### src/rtl/shared_register_arbiter_if.sv
// Bus between four requesters and the shared-register arbiter.
//   req       requester -> arbiter  per-requester write request (level)
//   lock      requester -> arbiter  per-requester chain request
//   reqData   requester -> arbiter  requester i data at [i*W +: W]
//   grant     arbiter -> requester  one-hot owner, 0 when idle
//   regEnb    arbiter -> register   one-cycle load pulse per write
//   regDataIn arbiter -> register   load data, valid while regEnb=1
//   ack       arbiter -> requester  one-hot write-complete pulse
//   busy      arbiter -> requester  arbiter not idle
interface shared_register_arbiter_if #(
    parameter int unsigned W = 16
);
    logic [3:0]     req;
    logic [3:0]     lock;
    logic [4*W-1:0] reqData;
    logic [3:0]     grant;
    logic           regEnb;
    logic [W-1:0]   regDataIn;
    logic [3:0]     ack;
    logic           busy;

    modport master (
        output req, lock, reqData,
        input  grant, regEnb, regDataIn, ack, busy
    );

    modport slave (
        input  req, lock, reqData,
        output grant, regEnb, regDataIn, ack, busy
    );
endinterface

### src/rtl/shared_register_arbiter.sv
// Round-robin write arbiter sharing one enable-loaded W-bit register among
// four requesters, with bounded back-to-back chaining via lock.
//   clock  rising-edge clock
//   reset  asynchronous, active-high
//   bus    slave side of shared_register_arbiter_if (req/lock/reqData in;
//          grant/regEnb/regDataIn/ack/busy out)
// All outputs come straight from registered state.
module shared_register_arbiter #(
    parameter int unsigned W       = 16,
    parameter int unsigned MAXLOCK = 4
) (
    input  logic clock,
    input  logic reset,
    shared_register_arbiter_if.slave bus
);
    typedef enum logic [1:0] {IDLE, WRITE, ACK} state_t;

    state_t       state_q, state_d;
    logic [3:0]   grant_q, grant_d;
    logic [W-1:0] data_q, data_d;
    logic [1:0]   ptr_q, ptr_d;
    logic [1:0]   owner_q, owner_d;
    logic [3:0]   lcnt_q, lcnt_d;

    logic         win_found;
    logic [1:0]   win_idx;
    logic [1:0]   scan_idx;

    // First requesting index at or after ptr, wrapping modulo 4.
    always_comb begin
        win_found = 1'b0;
        win_idx   = ptr_q;
        scan_idx  = '0;
        for (int unsigned k = 0; k < 4; k++) begin
            scan_idx = ptr_q + 2'(k);
            if (!win_found && bus.req[scan_idx]) begin
                win_found = 1'b1;
                win_idx   = scan_idx;
            end
        end
    end

    always_comb begin
        state_d = state_q;
        grant_d = grant_q;
        data_d  = data_q;
        ptr_d   = ptr_q;
        owner_d = owner_q;
        lcnt_d  = lcnt_q;
        case (state_q)
            IDLE: begin
                if (win_found) begin
                    owner_d = win_idx;
                    grant_d = 4'b0001 << win_idx;
                    data_d  = bus.reqData[32'(win_idx) * W +: W];
                    state_d = WRITE;
                end
            end
            WRITE: begin
                state_d = ACK;
            end
            ACK: begin
                if (bus.lock[owner_q] && bus.req[owner_q] &&
                    (lcnt_q < 4'(MAXLOCK - 1))) begin
                    // Chain another write; ptr stays so release rotates normally.
                    data_d  = bus.reqData[32'(owner_q) * W +: W];
                    lcnt_d  = lcnt_q + 4'd1;
                    state_d = WRITE;
                end else begin
                    grant_d = '0;
                    lcnt_d  = '0;
                    ptr_d   = owner_q + 2'd1;
                    state_d = IDLE;
                end
            end
            default: begin
                state_d = IDLE;
            end
        endcase
    end

    always_ff @(posedge clock or posedge reset) begin
        if (reset) begin
            state_q <= IDLE;
            grant_q <= '0;
            data_q  <= '0;
            ptr_q   <= '0;
            owner_q <= '0;
            lcnt_q  <= '0;
        end else begin
            state_q <= state_d;
            grant_q <= grant_d;
            data_q  <= data_d;
            ptr_q   <= ptr_d;
            owner_q <= owner_d;
            lcnt_q  <= lcnt_d;
        end
    end

    assign bus.grant     = grant_q;
    assign bus.regEnb    = (state_q == WRITE);
    assign bus.regDataIn = data_q;
    assign bus.ack       = (state_q == ACK) ? grant_q : '0;
    assign bus.busy      = (state_q != IDLE);
endmodule

### src/flat_wrapper.sv
// flat-port wrapper written by rule: the top's interface ports become plain ports
module shared_register_arbiter_flat 
#(
    parameter int unsigned W       = 16,
    parameter int unsigned MAXLOCK = 4
)
  (clock, reset, bus_req, bus_lock, bus_reqData, bus_grant, bus_regEnb, bus_regDataIn, bus_ack, bus_busy);
  shared_register_arbiter_if #(.W(W)) bus_i ();
  input  logic clock;
  input  logic reset;
  input wire logic [$bits(bus_i.req)-1:0] bus_req;
  input wire logic [$bits(bus_i.lock)-1:0] bus_lock;
  input wire logic [$bits(bus_i.reqData)-1:0] bus_reqData;
  output wire logic [$bits(bus_i.grant)-1:0] bus_grant;
  output wire logic [$bits(bus_i.regEnb)-1:0] bus_regEnb;
  output wire logic [$bits(bus_i.regDataIn)-1:0] bus_regDataIn;
  output wire logic [$bits(bus_i.ack)-1:0] bus_ack;
  output wire logic [$bits(bus_i.busy)-1:0] bus_busy;
  assign bus_i.req = bus_req;
  assign bus_i.lock = bus_lock;
  assign bus_i.reqData = bus_reqData;
  assign bus_grant = bus_i.grant;
  assign bus_regEnb = bus_i.regEnb;
  assign bus_regDataIn = bus_i.regDataIn;
  assign bus_ack = bus_i.ack;
  assign bus_busy = bus_i.busy;
  shared_register_arbiter #(.W(W), .MAXLOCK(MAXLOCK)) u_core (.clock(clock), .reset(reset), .bus(bus_i));
endmodule
### config.mk
export PLATFORM = asap7
export DESIGN_NAME = shared_register_arbiter_flat
export DESIGN_NICKNAME = d
export VERILOG_FILES = /design/src/rtl/shared_register_arbiter_if.sv /design/src/rtl/shared_register_arbiter.sv /design/src/flat_wrapper.sv
export SDC_FILE = /design/constraint.sdc
export NUM_CORES = 1
export LEC_CHECK = 0
export ABC_AREA = 1
export BUFFER_PORTS_ARGS = -buffer_cell BUFx2_ASAP7_75t_R
export CELL_PAD_IN_SITES_DETAIL_PLACEMENT = 1
export CELL_PAD_IN_SITES_GLOBAL_PLACEMENT = 1
export CORE_MARGIN = 2
export CORE_UTILIZATION = 31
export CORNER = BC
export CTS_CLUSTER_DIAMETER = 40
export DETAILED_ROUTE_END_ITERATION = 8
export PLACE_DENSITY_LB_ADDON = 0.1
export SYNTH_ARGS = -nofsm -noshare
export SYNTH_HDL_FRONTEND = slang
export SYNTH_SLANG_ARGS = --single-unit
### constraint.sdc
# times in ps, capacitances in fF
create_clock -name clock -period 296 [get_ports clock]
set_input_delay 88.8 -clock clock [delete_from_list [all_inputs] [get_ports clock]]
set_output_delay 88.8 -clock clock [all_outputs]
set_load 0.5 [all_outputs]
Word level (Yosys, flattened, before mapping):

Cells that the tools add are included.

* register bits: 30
* output and inout port bits: 26
* logic and storage cells: 71

* add/subtract/negate cells: 5
* $lt $le $gt $ge: 6
* equality and inequality tests: 5
* shifts and indexed selects: 3
* muxes and demuxes: 30
* bitwise gates (word level): 1
* reduce and logical (&&, ||, !) cells: 15

Operators with widths (count)
* $shiftx 64x7->16: 2
* $mux 16: 2
* $pmux 16 s2: 1
* $mux 4: 4
* $lt 2x3->1 const B: 5
* $bmux 1 s2: 6
* $mux 1: 11
* $mux 2: 4
* $pmux 4 s2: 1
* $pmux 2 s3: 1
* $reduce_and 3->1: 2
* $logic_and 1x1->1: 5
* $add 2x1->2 const B: 2
* $add 2x2->2 const B: 2
* $add 4x1->4 const B: 1
* $lt 4x2->1 const B: 1
* $ne 2x1->1 const B: 2
* $reduce_and 2->1: 2
* $reduce_bool 2->1: 2
* $shl 1x2->4 const A: 1
* $logic_not 1->1: 3
* $eq 2x1->1 const B: 1
* $eq 2x2->1 const B: 1
* $logic_not 2->1: 1
* other kinds (2): 2

Depth between registers and ports, before layout:

Gate-level depths: netlist of run 1.

* word-level depth: 15
* mapped depth: 16
* depth with buffers taken out: 13

Least setup slack after synthesis of run 1:

No wires, ideal clock.

* kind: input -> register
* start: in bus_req[2]
* end: reg u_core.data_q[4], in the netlist u_core.bus.regDataIn[4]
* arrival time: 268.6 ps
* required time: 280.9 ps
* slack: 12.3 ps
* cell stages on the path: 14
* cells stage by stage: NAND2x1 > NAND3x2 > NAND2x2 > INVx3 > NOR3x2 > NAND2x2 > NOR2x2 > INVx2 > OAI21x1 > BUFx12f > BUFx12f > OAI21x1 > AOI21x1 > OAI21x1

* cells in the longest elaborated chain, start to end: 15
* elaborated cells on any way between the ends: 31

Ends and longest elaborated chain
* start: declaration: RTL line flat_wrapper.sv:11 `input wire logic [$bits(bus_i.req)-1:0] bus_req;`
* $bmux 1 s2: RTL line shared_register_arbiter.sv:36 `if (!win_found && bus.req[scan_idx]) begin`
* $mux 1 (not written as such): RTL line shared_register_arbiter.sv:36
* $mux 1: RTL line shared_register_arbiter.sv:36
* $logic_not 1->1: RTL line shared_register_arbiter.sv:36
* $logic_and 1x1->1: RTL line shared_register_arbiter.sv:36
* $mux 1: RTL line shared_register_arbiter.sv:36
* $logic_not 1->1: RTL line shared_register_arbiter.sv:36
* $logic_and 1x1->1: RTL line shared_register_arbiter.sv:36
* $mux 1: RTL line shared_register_arbiter.sv:36
* $logic_not 1->1: RTL line shared_register_arbiter.sv:36
* $logic_and 1x1->1: RTL line shared_register_arbiter.sv:36
* $mux 2: RTL line shared_register_arbiter.sv:36
* $shiftx 64x7->16: RTL line shared_register_arbiter.sv:55 `data_d = bus.reqData[32'(win_idx) * W +: W];`
* $mux 16: RTL line shared_register_arbiter.sv:52 `if (win_found) begin`
* $pmux 16 s2: RTL line shared_register_arbiter.sv:50 `case (state_q)`
* end signal: assignment: RTL line shared_register_arbiter.sv:93 `data_q <= data_d;`
* end: declaration: RTL line shared_register_arbiter.sv:20 `logic [W-1:0] data_q, data_d;`

Several ways; a longest one is shown, not always the timed one. The select of a mux whose other input is x is not followed.
A chain may end at the register's enable or synchronous reset.

Worst setup path in the final report of run 1:

* start: reg u_core.ptr_q[0]
* end: reg u_core.data_q[9], in the netlist u_core.bus.regDataIn[9]

* cells in the longest elaborated chain, start to end: 15
* elaborated cells on any way between the ends: 29

Ends and longest elaborated chain
* start: declaration: RTL line shared_register_arbiter.sv:21 `logic [1:0] ptr_q, ptr_d;`
* start signal: assignment: RTL line shared_register_arbiter.sv:94 `ptr_q <= ptr_d;`
* parallel branches: the longest is 15 deep, another holds $add 2x1->2

Parallel ways; which one is timed is not known. The select of a mux whose other input is x is not followed.

==> metrics.yaml, run 1 <==
status: "finished clean"
core_area_um2: 171
worstMarginPinSlew_ps: 115
finalWeightedCongestion: 0.568
dr.pass1.iters: 4
cts_setup_buffers: 0
area.growth.synth_to_final_pct: 23.9
regArea_um2: 10.6
synthArstFlopShare: 1.00
antenna_left: 0
report.final.slew_viol_count: 0
yosysUniqueCellTypes: 37
hpwl_mm: 1.33
hold_buffers: 0
cp-start-kind: "register"
yosys_most_used_dff: "DFFASRHQNx1"
drv_cap: 0
fill_cells: 1126
period_share: 0.957
drtIter0Drc: 81
wl_mm: 1.67
layout.nets: 650
max_slew_margin: 0.642
wl_per_cell_um: 2.49
grt_pass1_wl_mm: 2.57
max_freq_mhz: 3530
synth_seq_area_share: 0.195
via_count: 4573
start_util: 0.318
die_w_um: 17.2
die_area_um2: 297
cts-root-buf: "BUFx4"
io_buffers: 99
period_needed_ps: 283
clk_pin_slew_ps: 24
grt_max_degree: 25
layout-drive-gt1-share: 0.363
synth_cells: 421
netlist.area_leader.share: 0.195
ys_seq_elements: 28
ys_warn_count: 1
min_path_type: "register to register"
grt_use_total: 0.0684
syn_area_per_cell_um2: 0.129
hold_viol_final: 0
critical_path_class: "register to register"
placed_area_um2: 66.8
grt-ovfl-total: 0
fin_util: 0.394
cts_buffers: 3
die_y_um: 17.2
cp.arrival_ps: 315
final_common_cell: "BUFx2"
crit_path_max_fanout: 15
num_io_pins: 100
drc: 0
rsz0062_at_grt: "no"
cts_tree: "built"
fin_skew_ps: 2.65
setup_violations: 0
ys_top_cells_by_area: "DFFASRHQNx1 (20%), OAI21x1 (14%), AOI21x1 (13%)"
end_kind: "register"
antennaDiodeCount: 0
multi_input_area_um2: 36.6
clk_latency_ps: 43
synth_top_cell_by_area: "DFFASRHQNx1"
cp_data_required_time_ps: 328
most-common-layout-cells: "BUFx2 (99), OAI21x1 (66), AOI21x1 (62)"
cts_sinks: 28
htree_levels: 1
rows: 48
vias_per_cell: 6.82
syn_area_um2: 54.3
grt_pass1_vias: 4522
cts_buffer_depth: 2
design_area_um2: 67.3
cells in the mapped netlist, types with 7 or more instances:
cell         number
BUFx6f            8
INVx1            47
NAND2x2           8
AO22x1            8
DFFASRHQNx1      28
AND3x1           14
NOR3x1           32
OAI21x1          66
AOI21x1          62
NAND2x1          30
AO21x1           24
OA21x2           12
AND2x2            7
BUFx12f           7
NOR2x1           19
cell type report:
type,instances,area share
Multi-Input combinational cell,310,0.545
Timing Repair Buffer,152,0.195
Sequential cell,28,0.158
Tap cell,96,0.0416
Inverter,53,0.0371
Tie cell,28,0.0182
Clock buffer,3,0.00455
Clock inverter,1,0.00108
through the flow:
stage	TNS [ps]	setup slack, ps	instances	hold WS (ps)
global route	0	2.88	671	46.3
detailed placement	-101	-8.55	667	43.4
floorplan	0	12.3	448	40.5
finish	0	12.9	671	44.0
CTS	0	14.4	671	44.1
global placement	-60.9	-4.82	667	42.4
cell families after synthesis:
| group | after synthesis | synth area share |
|---|---|---|
| AOI/OAI and AO/OA | 185 | 0.390 |
| and+or+nand+nor | 122 | 0.275 |
| buffers and inverters | 82 | 0.130 |
| DFF | 28 | 0.195 |
| xor gates and xnor gates | 3 | 0.00886 |
| other | 1 | 0.000805 |
routing by layer:
layer	wire [um]	vias up	part of all wire	GRT usage
M2	632	2541	0.38	0.145
M3	836	227	0.50	0.144
M7	0	-	0	0
M6	0	0	0	0
M5	96	2	0.057	0.0247
M4	106	79	0.063	0.0166
M1	-	1724	-	-
registers in the layout, indices dropped and copies added, names as in the netlist:
| register | count |
|---|---|
| u_core.lcnt_q | 2 |
| u_core.state_q | 2 |
| u_core.bus.grant | 4 |
| u_core.bus.regDataIn | 16 |
| u_core.ptr_q | 2 |
| u_core.owner_q | 2 |
final timing paths:
check | start | to | slack, ps | cells past startpoint
max in group asynchronous | reset | u_core.bus.regDataIn[5] | 172 | 3
hold reg to reg | u_core.lcnt_q[0] | u_core.lcnt_q[0] | 44 | 1
min in group asynchronous | reset | u_core.bus.regDataIn[14] | 61 | 2
setup / recovery | u_core.ptr_q[0] | u_core.bus.regDataIn[9] | 13 | 13
hold / removal | u_core.lcnt_q[0] | u_core.lcnt_q[0] | 44 | 1
setup reg to reg | u_core.ptr_q[0] | u_core.bus.regDataIn[9] | 13 | 13
timing repair:
action	CTS	global route
gates resized for setup	0	1
hold endpoints to repair	0	0
endpoints found under the setup margin	0	4
worst max-delay path: stages (launching register included):
cell and delay [ps]:
DFFASRHQNx1 46, BUFx6f 21, INVx6 18, NAND2x2 12, NAND3x2 13, NAND2x2 17, NAND3x2 21, NOR2x2 17
NOR2x2 15, BUFx6f 22, NOR3x1 14, OAI21x1 12, AOI21x1 10, OAI21x1 11
Power of run 1 is left out: the tool's default activity adds up to more than one toggle a clock period on the data nets, which glitch-free logic cannot reach.
==> run 2: changes to the inputs <==
--- a/config.mk
+++ b/config.mk
@@ -15,6 +15,7 @@
 export CTS_CLUSTER_DIAMETER = 40
 export DETAILED_ROUTE_END_ITERATION = 8
 export PLACE_DENSITY_LB_ADDON = 0.1
+export RECOVER_POWER = 50
 export SYNTH_ARGS = -nofsm -noshare
 export SYNTH_HDL_FRONTEND = slang
 export SYNTH_SLANG_ARGS = --single-unit
==> metrics.yaml, run 2 (synthesis gave the netlist of run 1 again) <==
layout-drive-gt1-share: 0.363  # unchanged
hold_path_depth: 1  # unchanged
io_buffers: 99  # unchanged
slowest_delay_ps: 46  # about the same
cts_buffer_depth: 2  # unchanged
die_w_um: 17.2  # unchanged
htree_levels: 1  # unchanged
cp_data_required_time_ps: 328  # about the same
via_count: 4582  # +0.20%
core_area_um2: 171  # unchanged
wl_mm: 1.67  # about the same
path_cells: "BUFx6f > INVx6 > NAND2x2 > NAND3x2 > NAND2x2 > NAND3x2 > NOR2x2 > NOR2x2 > BUFx6f > NOR3x1 > OAI21x1 > AOI21x1 > OAI21x1"
final_common_cell: "BUFx2"
stdcell_count: 671  # unchanged
cts_tree: "built"
cts_setup_buffers: 0  # unchanged
cts_buffers: 3  # unchanged
cp-start-kind: "register"
cp_slowest_cell: "DFFASRHQNx1"
antennaDiodeCount: 0  # unchanged
period_needed_ps: 283  # -0.0220 ps
die_y_um: 17.2  # unchanged
start_util: 0.318  # unchanged
vias_per_cell: 6.83  # +0.20%
hpwl_mm: 1.33  # unchanged
hold_buffers: 0  # unchanged
critical_path_class: "register to register"
area.growth.synth_to_final_pct: 23.9  # about the same
grt-ovfl-total: 0  # unchanged
crit_path_max_fanout: 15  # unchanged
wl_per_cell_um: 2.49  # about the same
antenna_left: 0  # unchanged
period_share: 0.957  # about the same
setup_ws_ps: 12.9  # +0.0220 ps
drc: 0  # unchanged
hold_viol_final: 0  # unchanged
cts_sinks: 28  # unchanged
setup_violations: 0  # unchanged
cts-root-buf: "BUFx4"
drtIter0Drc: 80  # -1.2%
grt_pass1_wl_mm: 2.57  # unchanged
finalWeightedCongestion: 0.568  # unchanged
fin_skew_ps: 2.66  # +0.0154 ps
grt_max_degree: 25  # unchanged
cp.arrival_ps: 315  # about the same
fill_cells: 1127  # +0.089%
layout.nets: 650  # unchanged
post-place-ws_ps: -8.55  # unchanged
end_kind: "register"
rows: 48  # unchanged
fin_util: 0.394  # about the same
min_path_type: "register to register"
die_area_um2: 297  # unchanged
max_freq_mhz: 3530  # about the same
grt_pass1_vias: 4522  # unchanged
status: "finished clean"
place_inst: 667  # unchanged
rsz0062_at_grt: "no"
grt_use_total: 0.0684  # unchanged
report.final.slew_viol_count: 0  # unchanged
worstMarginPinSlew_ps: 114  # -0.288 ps
clk_pin_slew_ps: 24  # about the same
drv_cap: 0  # unchanged
num_io_pins: 100  # unchanged
largest_reg_flops: 16  # unchanged
clk_latency_ps: 43  # about the same
dr.pass1.iters: 4  # unchanged
most-common-layout-cells: "BUFx2 (100), OAI21x1 (66), AOI21x1 (62)"
max_slew_margin: 0.642  # +0.000899
rr_worst_depth: 13  # unchanged
-- run 2: worst max-delay path: cells and delay by family (launching register included) --
kind,cells,cell delay (ps)
simple gates,7,110
flops,1,46
buf+inv,3,61
compound gates,3,34
-- run 2: routing by layer --
layer	vias to the layer above	wire (um)	global-route usage	part of all wire
M1	1724	-	-	-
M2	2542	632	0.145	0.38
M3	235	835	0.144	0.50
M4	79	106	0.0166	0.063
M5	2	96	0.0247	0.057
M6	0	0	0	0
M7	-	0	0	0
-- run 2: final cells by class --
class                   instances  area, um^2  area share
multi-input cells             310        36.6       0.545
tie cells                      28        1.22      0.0182
flip-flops and latches         28        10.6       0.158
inverters                      53        2.49      0.0371
repair buffers                152        13.1       0.195
clock buffers                   3       0.306     0.00455
well taps                      96        2.80      0.0416
clock inverters                 1      0.0729     0.00108
-- run 2: path summary, 6_finish.rpt --
| check | slack, ps | to | start |
|---|---|---|---|
| min in group asynchronous | 61 | u_core.bus.regDataIn[14] | reset |
| min reg2reg | 44 | u_core.lcnt_q[0] | u_core.lcnt_q[0] |
| max | 13 | u_core.bus.regDataIn[9] | u_core.ptr_q[0] |
| max in group asynchronous | 165 | u_core.bus.regDataIn[5] | reset |
| max reg2reg | 13 | u_core.bus.regDataIn[9] | u_core.ptr_q[0] |
| min | 44 | u_core.lcnt_q[0] | u_core.lcnt_q[0] |
-- run 2: what timing repair did --
item                                   4_1_cts  5_1_grt
setup endpoints to repair                    0        4
resized for setup                            0        1
endpoints found under the hold margin        0        0
-- run 2: stage by stage --
| step | cell area [um^2] | hold slack, ps | TNS (ps) |
|---|---|---|---|
| 2_1_floorplan | 55.5 | 40.5 | 0 |
| 3_3_place_gp | 66.8 | 42.4 | -60.9 |
| 3_5_place_dp | 66.8 | 43.4 | -101 |
| 4_1_cts | 67.2 | 44.1 | 0 |
| 5_1_grt | 67.3 | 46.3 | 0 |
| 6_report | 67.3 | 44.0 | 0 |
Power of run 2 is left out for the same reason.
==> run 3: changes to the inputs <==
--- a/config.mk
+++ b/config.mk
@@ -9,11 +9,11 @@
 export BUFFER_PORTS_ARGS = -buffer_cell BUFx2_ASAP7_75t_R
 export CELL_PAD_IN_SITES_DETAIL_PLACEMENT = 1
 export CELL_PAD_IN_SITES_GLOBAL_PLACEMENT = 1
-export CORE_MARGIN = 2
 export CORE_UTILIZATION = 31
 export CORNER = BC
 export CTS_CLUSTER_DIAMETER = 40
 export DETAILED_ROUTE_END_ITERATION = 8
+export GPL_TIMING_DRIVEN = 0
 export PLACE_DENSITY_LB_ADDON = 0.1
 export RECOVER_POWER = 50
 export SYNTH_ARGS = -nofsm -noshare
==> metrics.yaml, run 3 (synthesis gave the netlist of run 1 again) <==
status: "finished clean"
regArea_um2: 10.6  # unchanged
cts_buffers: 3  # unchanged
clk_latency_ps: 46  # +2 ps
report.final.slew_viol_count: 0  # unchanged
worstMarginPinSlew_ps: 193  # +78.5 ps
critical_path_class: "register to register"
place_inst: 643  # -3.6%
fin_util: 0.391  # -0.00333
layout-drive-gt1-share: 0.341  # -0.0224
cp-endpoint: "u_core.bus.regDataIn[7]"
drv_cap: 0  # unchanged
max_freq_mhz: 3520  # -0.39%
crit_path_max_fanout: 10  # -5
hold_buffers: 0  # unchanged
rsz0062_at_grt: "yes"
cp.arrival_ps: 317  # +2 ps
cp-startpoint: "u_core.ptr_q[0]"
clk_pin_slew_ps: 28  # +4 ps
hpwl_mm: 1.27  # -4.6%
finalWeightedCongestion: 0.565  # -0.51%
grt_max_degree: 29  # +16%
min_path_type: "register to register"
post-place-ws_ps: -25.0  # -16.4 ps
die_y_um: 15.2  # -12%
dr.pass1.iters: 3  # -1
cts_buffer_depth: 2  # unchanged
grt_pass1_vias: 4471  # -1.1%
area.growth.synth_to_final_pct: 22.8
r2r_start: "u_core.ptr_q[0]"
die_area_um2: 232  # -22%
setup_ws_ps: 11.8  # -1.11 ps
grt_use_total: 0.0864  # +0.0181
cts-root-buf: "BUFx4"
wl_per_cell_um: 2.52  # +1.1%
core_area_um2: 171  # unchanged
antenna_left: 0  # unchanged
cp_common_cell: "OAI21x1"
path_buf_inv: 4  # +1
fill_cells: 1125  # -0.18%
multi_input_area_um2: 36.6  # -0.16%
most-common-layout-cells: "BUFx2 (105), OAI21x1 (66), AOI21x1 (62)"
m2_usage: 0.196  # +0.0510
vias_per_cell: 6.90  # +1.1%
grt-ovfl-total: 0  # unchanged
cp-start-kind: "register"
r2r-end: "u_core.bus.regDataIn[7]"
use_m4: 0.0158  # -0.000758
path_cells: "BUFx12 > XOR2x2 > OAI21x1 > NAND2x2 > NOR3x2 > NAND2x2 > NOR2x2 > INVx2 > OAI21x1 > BUFx12f > BUFx12f > OAI21x1 > AOI21x1 > OAI21x1"
die_w_um: 15.2  # -12%
largest_reg_flops: 16  # unchanged
htree_levels: 1  # unchanged
num_io_pins: 100  # unchanged
antennaDiodeCount: 0  # unchanged
io_buffers: 99  # unchanged
stdcell_count: 653  # -2.7%
grt_pass1_wl_mm: 2.45  # -4.6%
period_share: 0.960  # +0.00374
rows: 48  # unchanged
via_count: 4507  # -1.6%
setup_violations: 0  # unchanged
rr_worst_depth: 14  # +1
period_needed_ps: 284  # +1.11 ps
cts_tree: "built"
final_common_cell: "BUFx2"
ff2ff_setup_slack_ps: 12  # about the same
grt.busiest_layer: "M2"
cp_slowest_cell: "DFFASRHQNx1"
hold_viol_final: 0  # unchanged
cts_sinks: 28  # unchanged
critical_path.top_delay_family: "buffers and inverters"
slowest_delay_ps: 46  # about the same
start_util: 0.318  # unchanged
cp_data_required_time_ps: 328  # about the same
globalRoutem3Util: 0.182  # +0.0383
drtIter0Drc: 89  # +11%
drc: 0  # unchanged
layout.nets: 632  # -2.8%
critical_path_depth: 14  # +1
fin_skew_ps: 4.15  # +1.48 ps
max_slew_margin: 0.397  # -0.245
wl_mm: 1.64  # -1.6%
end_kind: "register"
[run 3: cell types whose count changed in the layout (fill, tap and decap cells not counted)]
cell / previous run / this run
BUFx3: 30 / 8
BUFx6f: 22 / 10
BUFx12f: 0 / 6
BUFx2: 100 / 105
BUFx12: 0 / 2
BUFx16f: 0 / 1
BUFx4f: 0 / 1
BUFx5: 0 / 1
CKINVDCx8: 0 / 1
INVx6: 1 / 0
NOR2x1: 18 / 19
NOR2x2: 6 / 5
[run 3: per-stage QoR]
step / instance area [um^2] / hold slack [ps] / TNS [ps]
floorplan: 55.5 / 40.5 / 0
global placement: 65.5 / 42.5 / -364
detailed placement: 65.5 / 43.6 / -399
CTS: 65.9 / 44.4 / 0
global route: 66.7 / 45.8 / -3.36
finish: 66.7 / 44.9 / 0
[run 3: worst min-delay path by stage]
stage	slack [ps]	from	to	cells past startpoint
finish	45	u_core.lcnt_q[0]	u_core.lcnt_q[0]	1
global route	46	u_core.lcnt_q[0]	u_core.lcnt_q[0]	1
CTS	44	u_core.lcnt_q[0]	u_core.lcnt_q[0]	1
detailed placement	44	u_core.lcnt_q[0]	u_core.lcnt_q[0]	1
global placement	42	u_core.lcnt_q[0]	u_core.lcnt_q[0]	1
floorplan	41	u_core.lcnt_q[0]	u_core.lcnt_q[0]	1
[run 3: worst register-to-register path, stage delays in order (launching register included)]
cell and delay, ps:
DFFASRHQNx1 46, BUFx12 24, XOR2x2 37, OAI21x1 16, NAND2x2 20, NOR3x2 18, NAND2x2 17, NOR2x2 11
INVx2 7, OAI21x1 11, BUFx12f 19, BUFx12f 18, OAI21x1 11, AOI21x1 9, OAI21x1 10
[run 3: layout make-up]
cell class                      count  area share
Tap cell                           96      0.0420
Buffer                             29      0.0682
Multi-Input combinational cell    310       0.548
Timing Repair Buffer              105       0.118
Clock buffer                        3     0.00459
Tie cell                           28      0.0184
Clock inverter                      1     0.00109
Sequential cell                    28       0.159
Inverter                           53      0.0404
[run 3: metal layers]
layer | vias up | routed length, um
M1 | 1688 | -
M2 | 2514 | 673
M3 | 234 | 813
M4 | 71 | 89
M5 | 0 | 67
M6 | 0 | 0
M7 | - | 0
[run 3: repair_timing]
item,4_1_cts,5_1_grt
setup buffers,0,6
setup endpoints to repair,0,9
gates resized for setup,0,2
Power of run 3 is left out for the same reason.
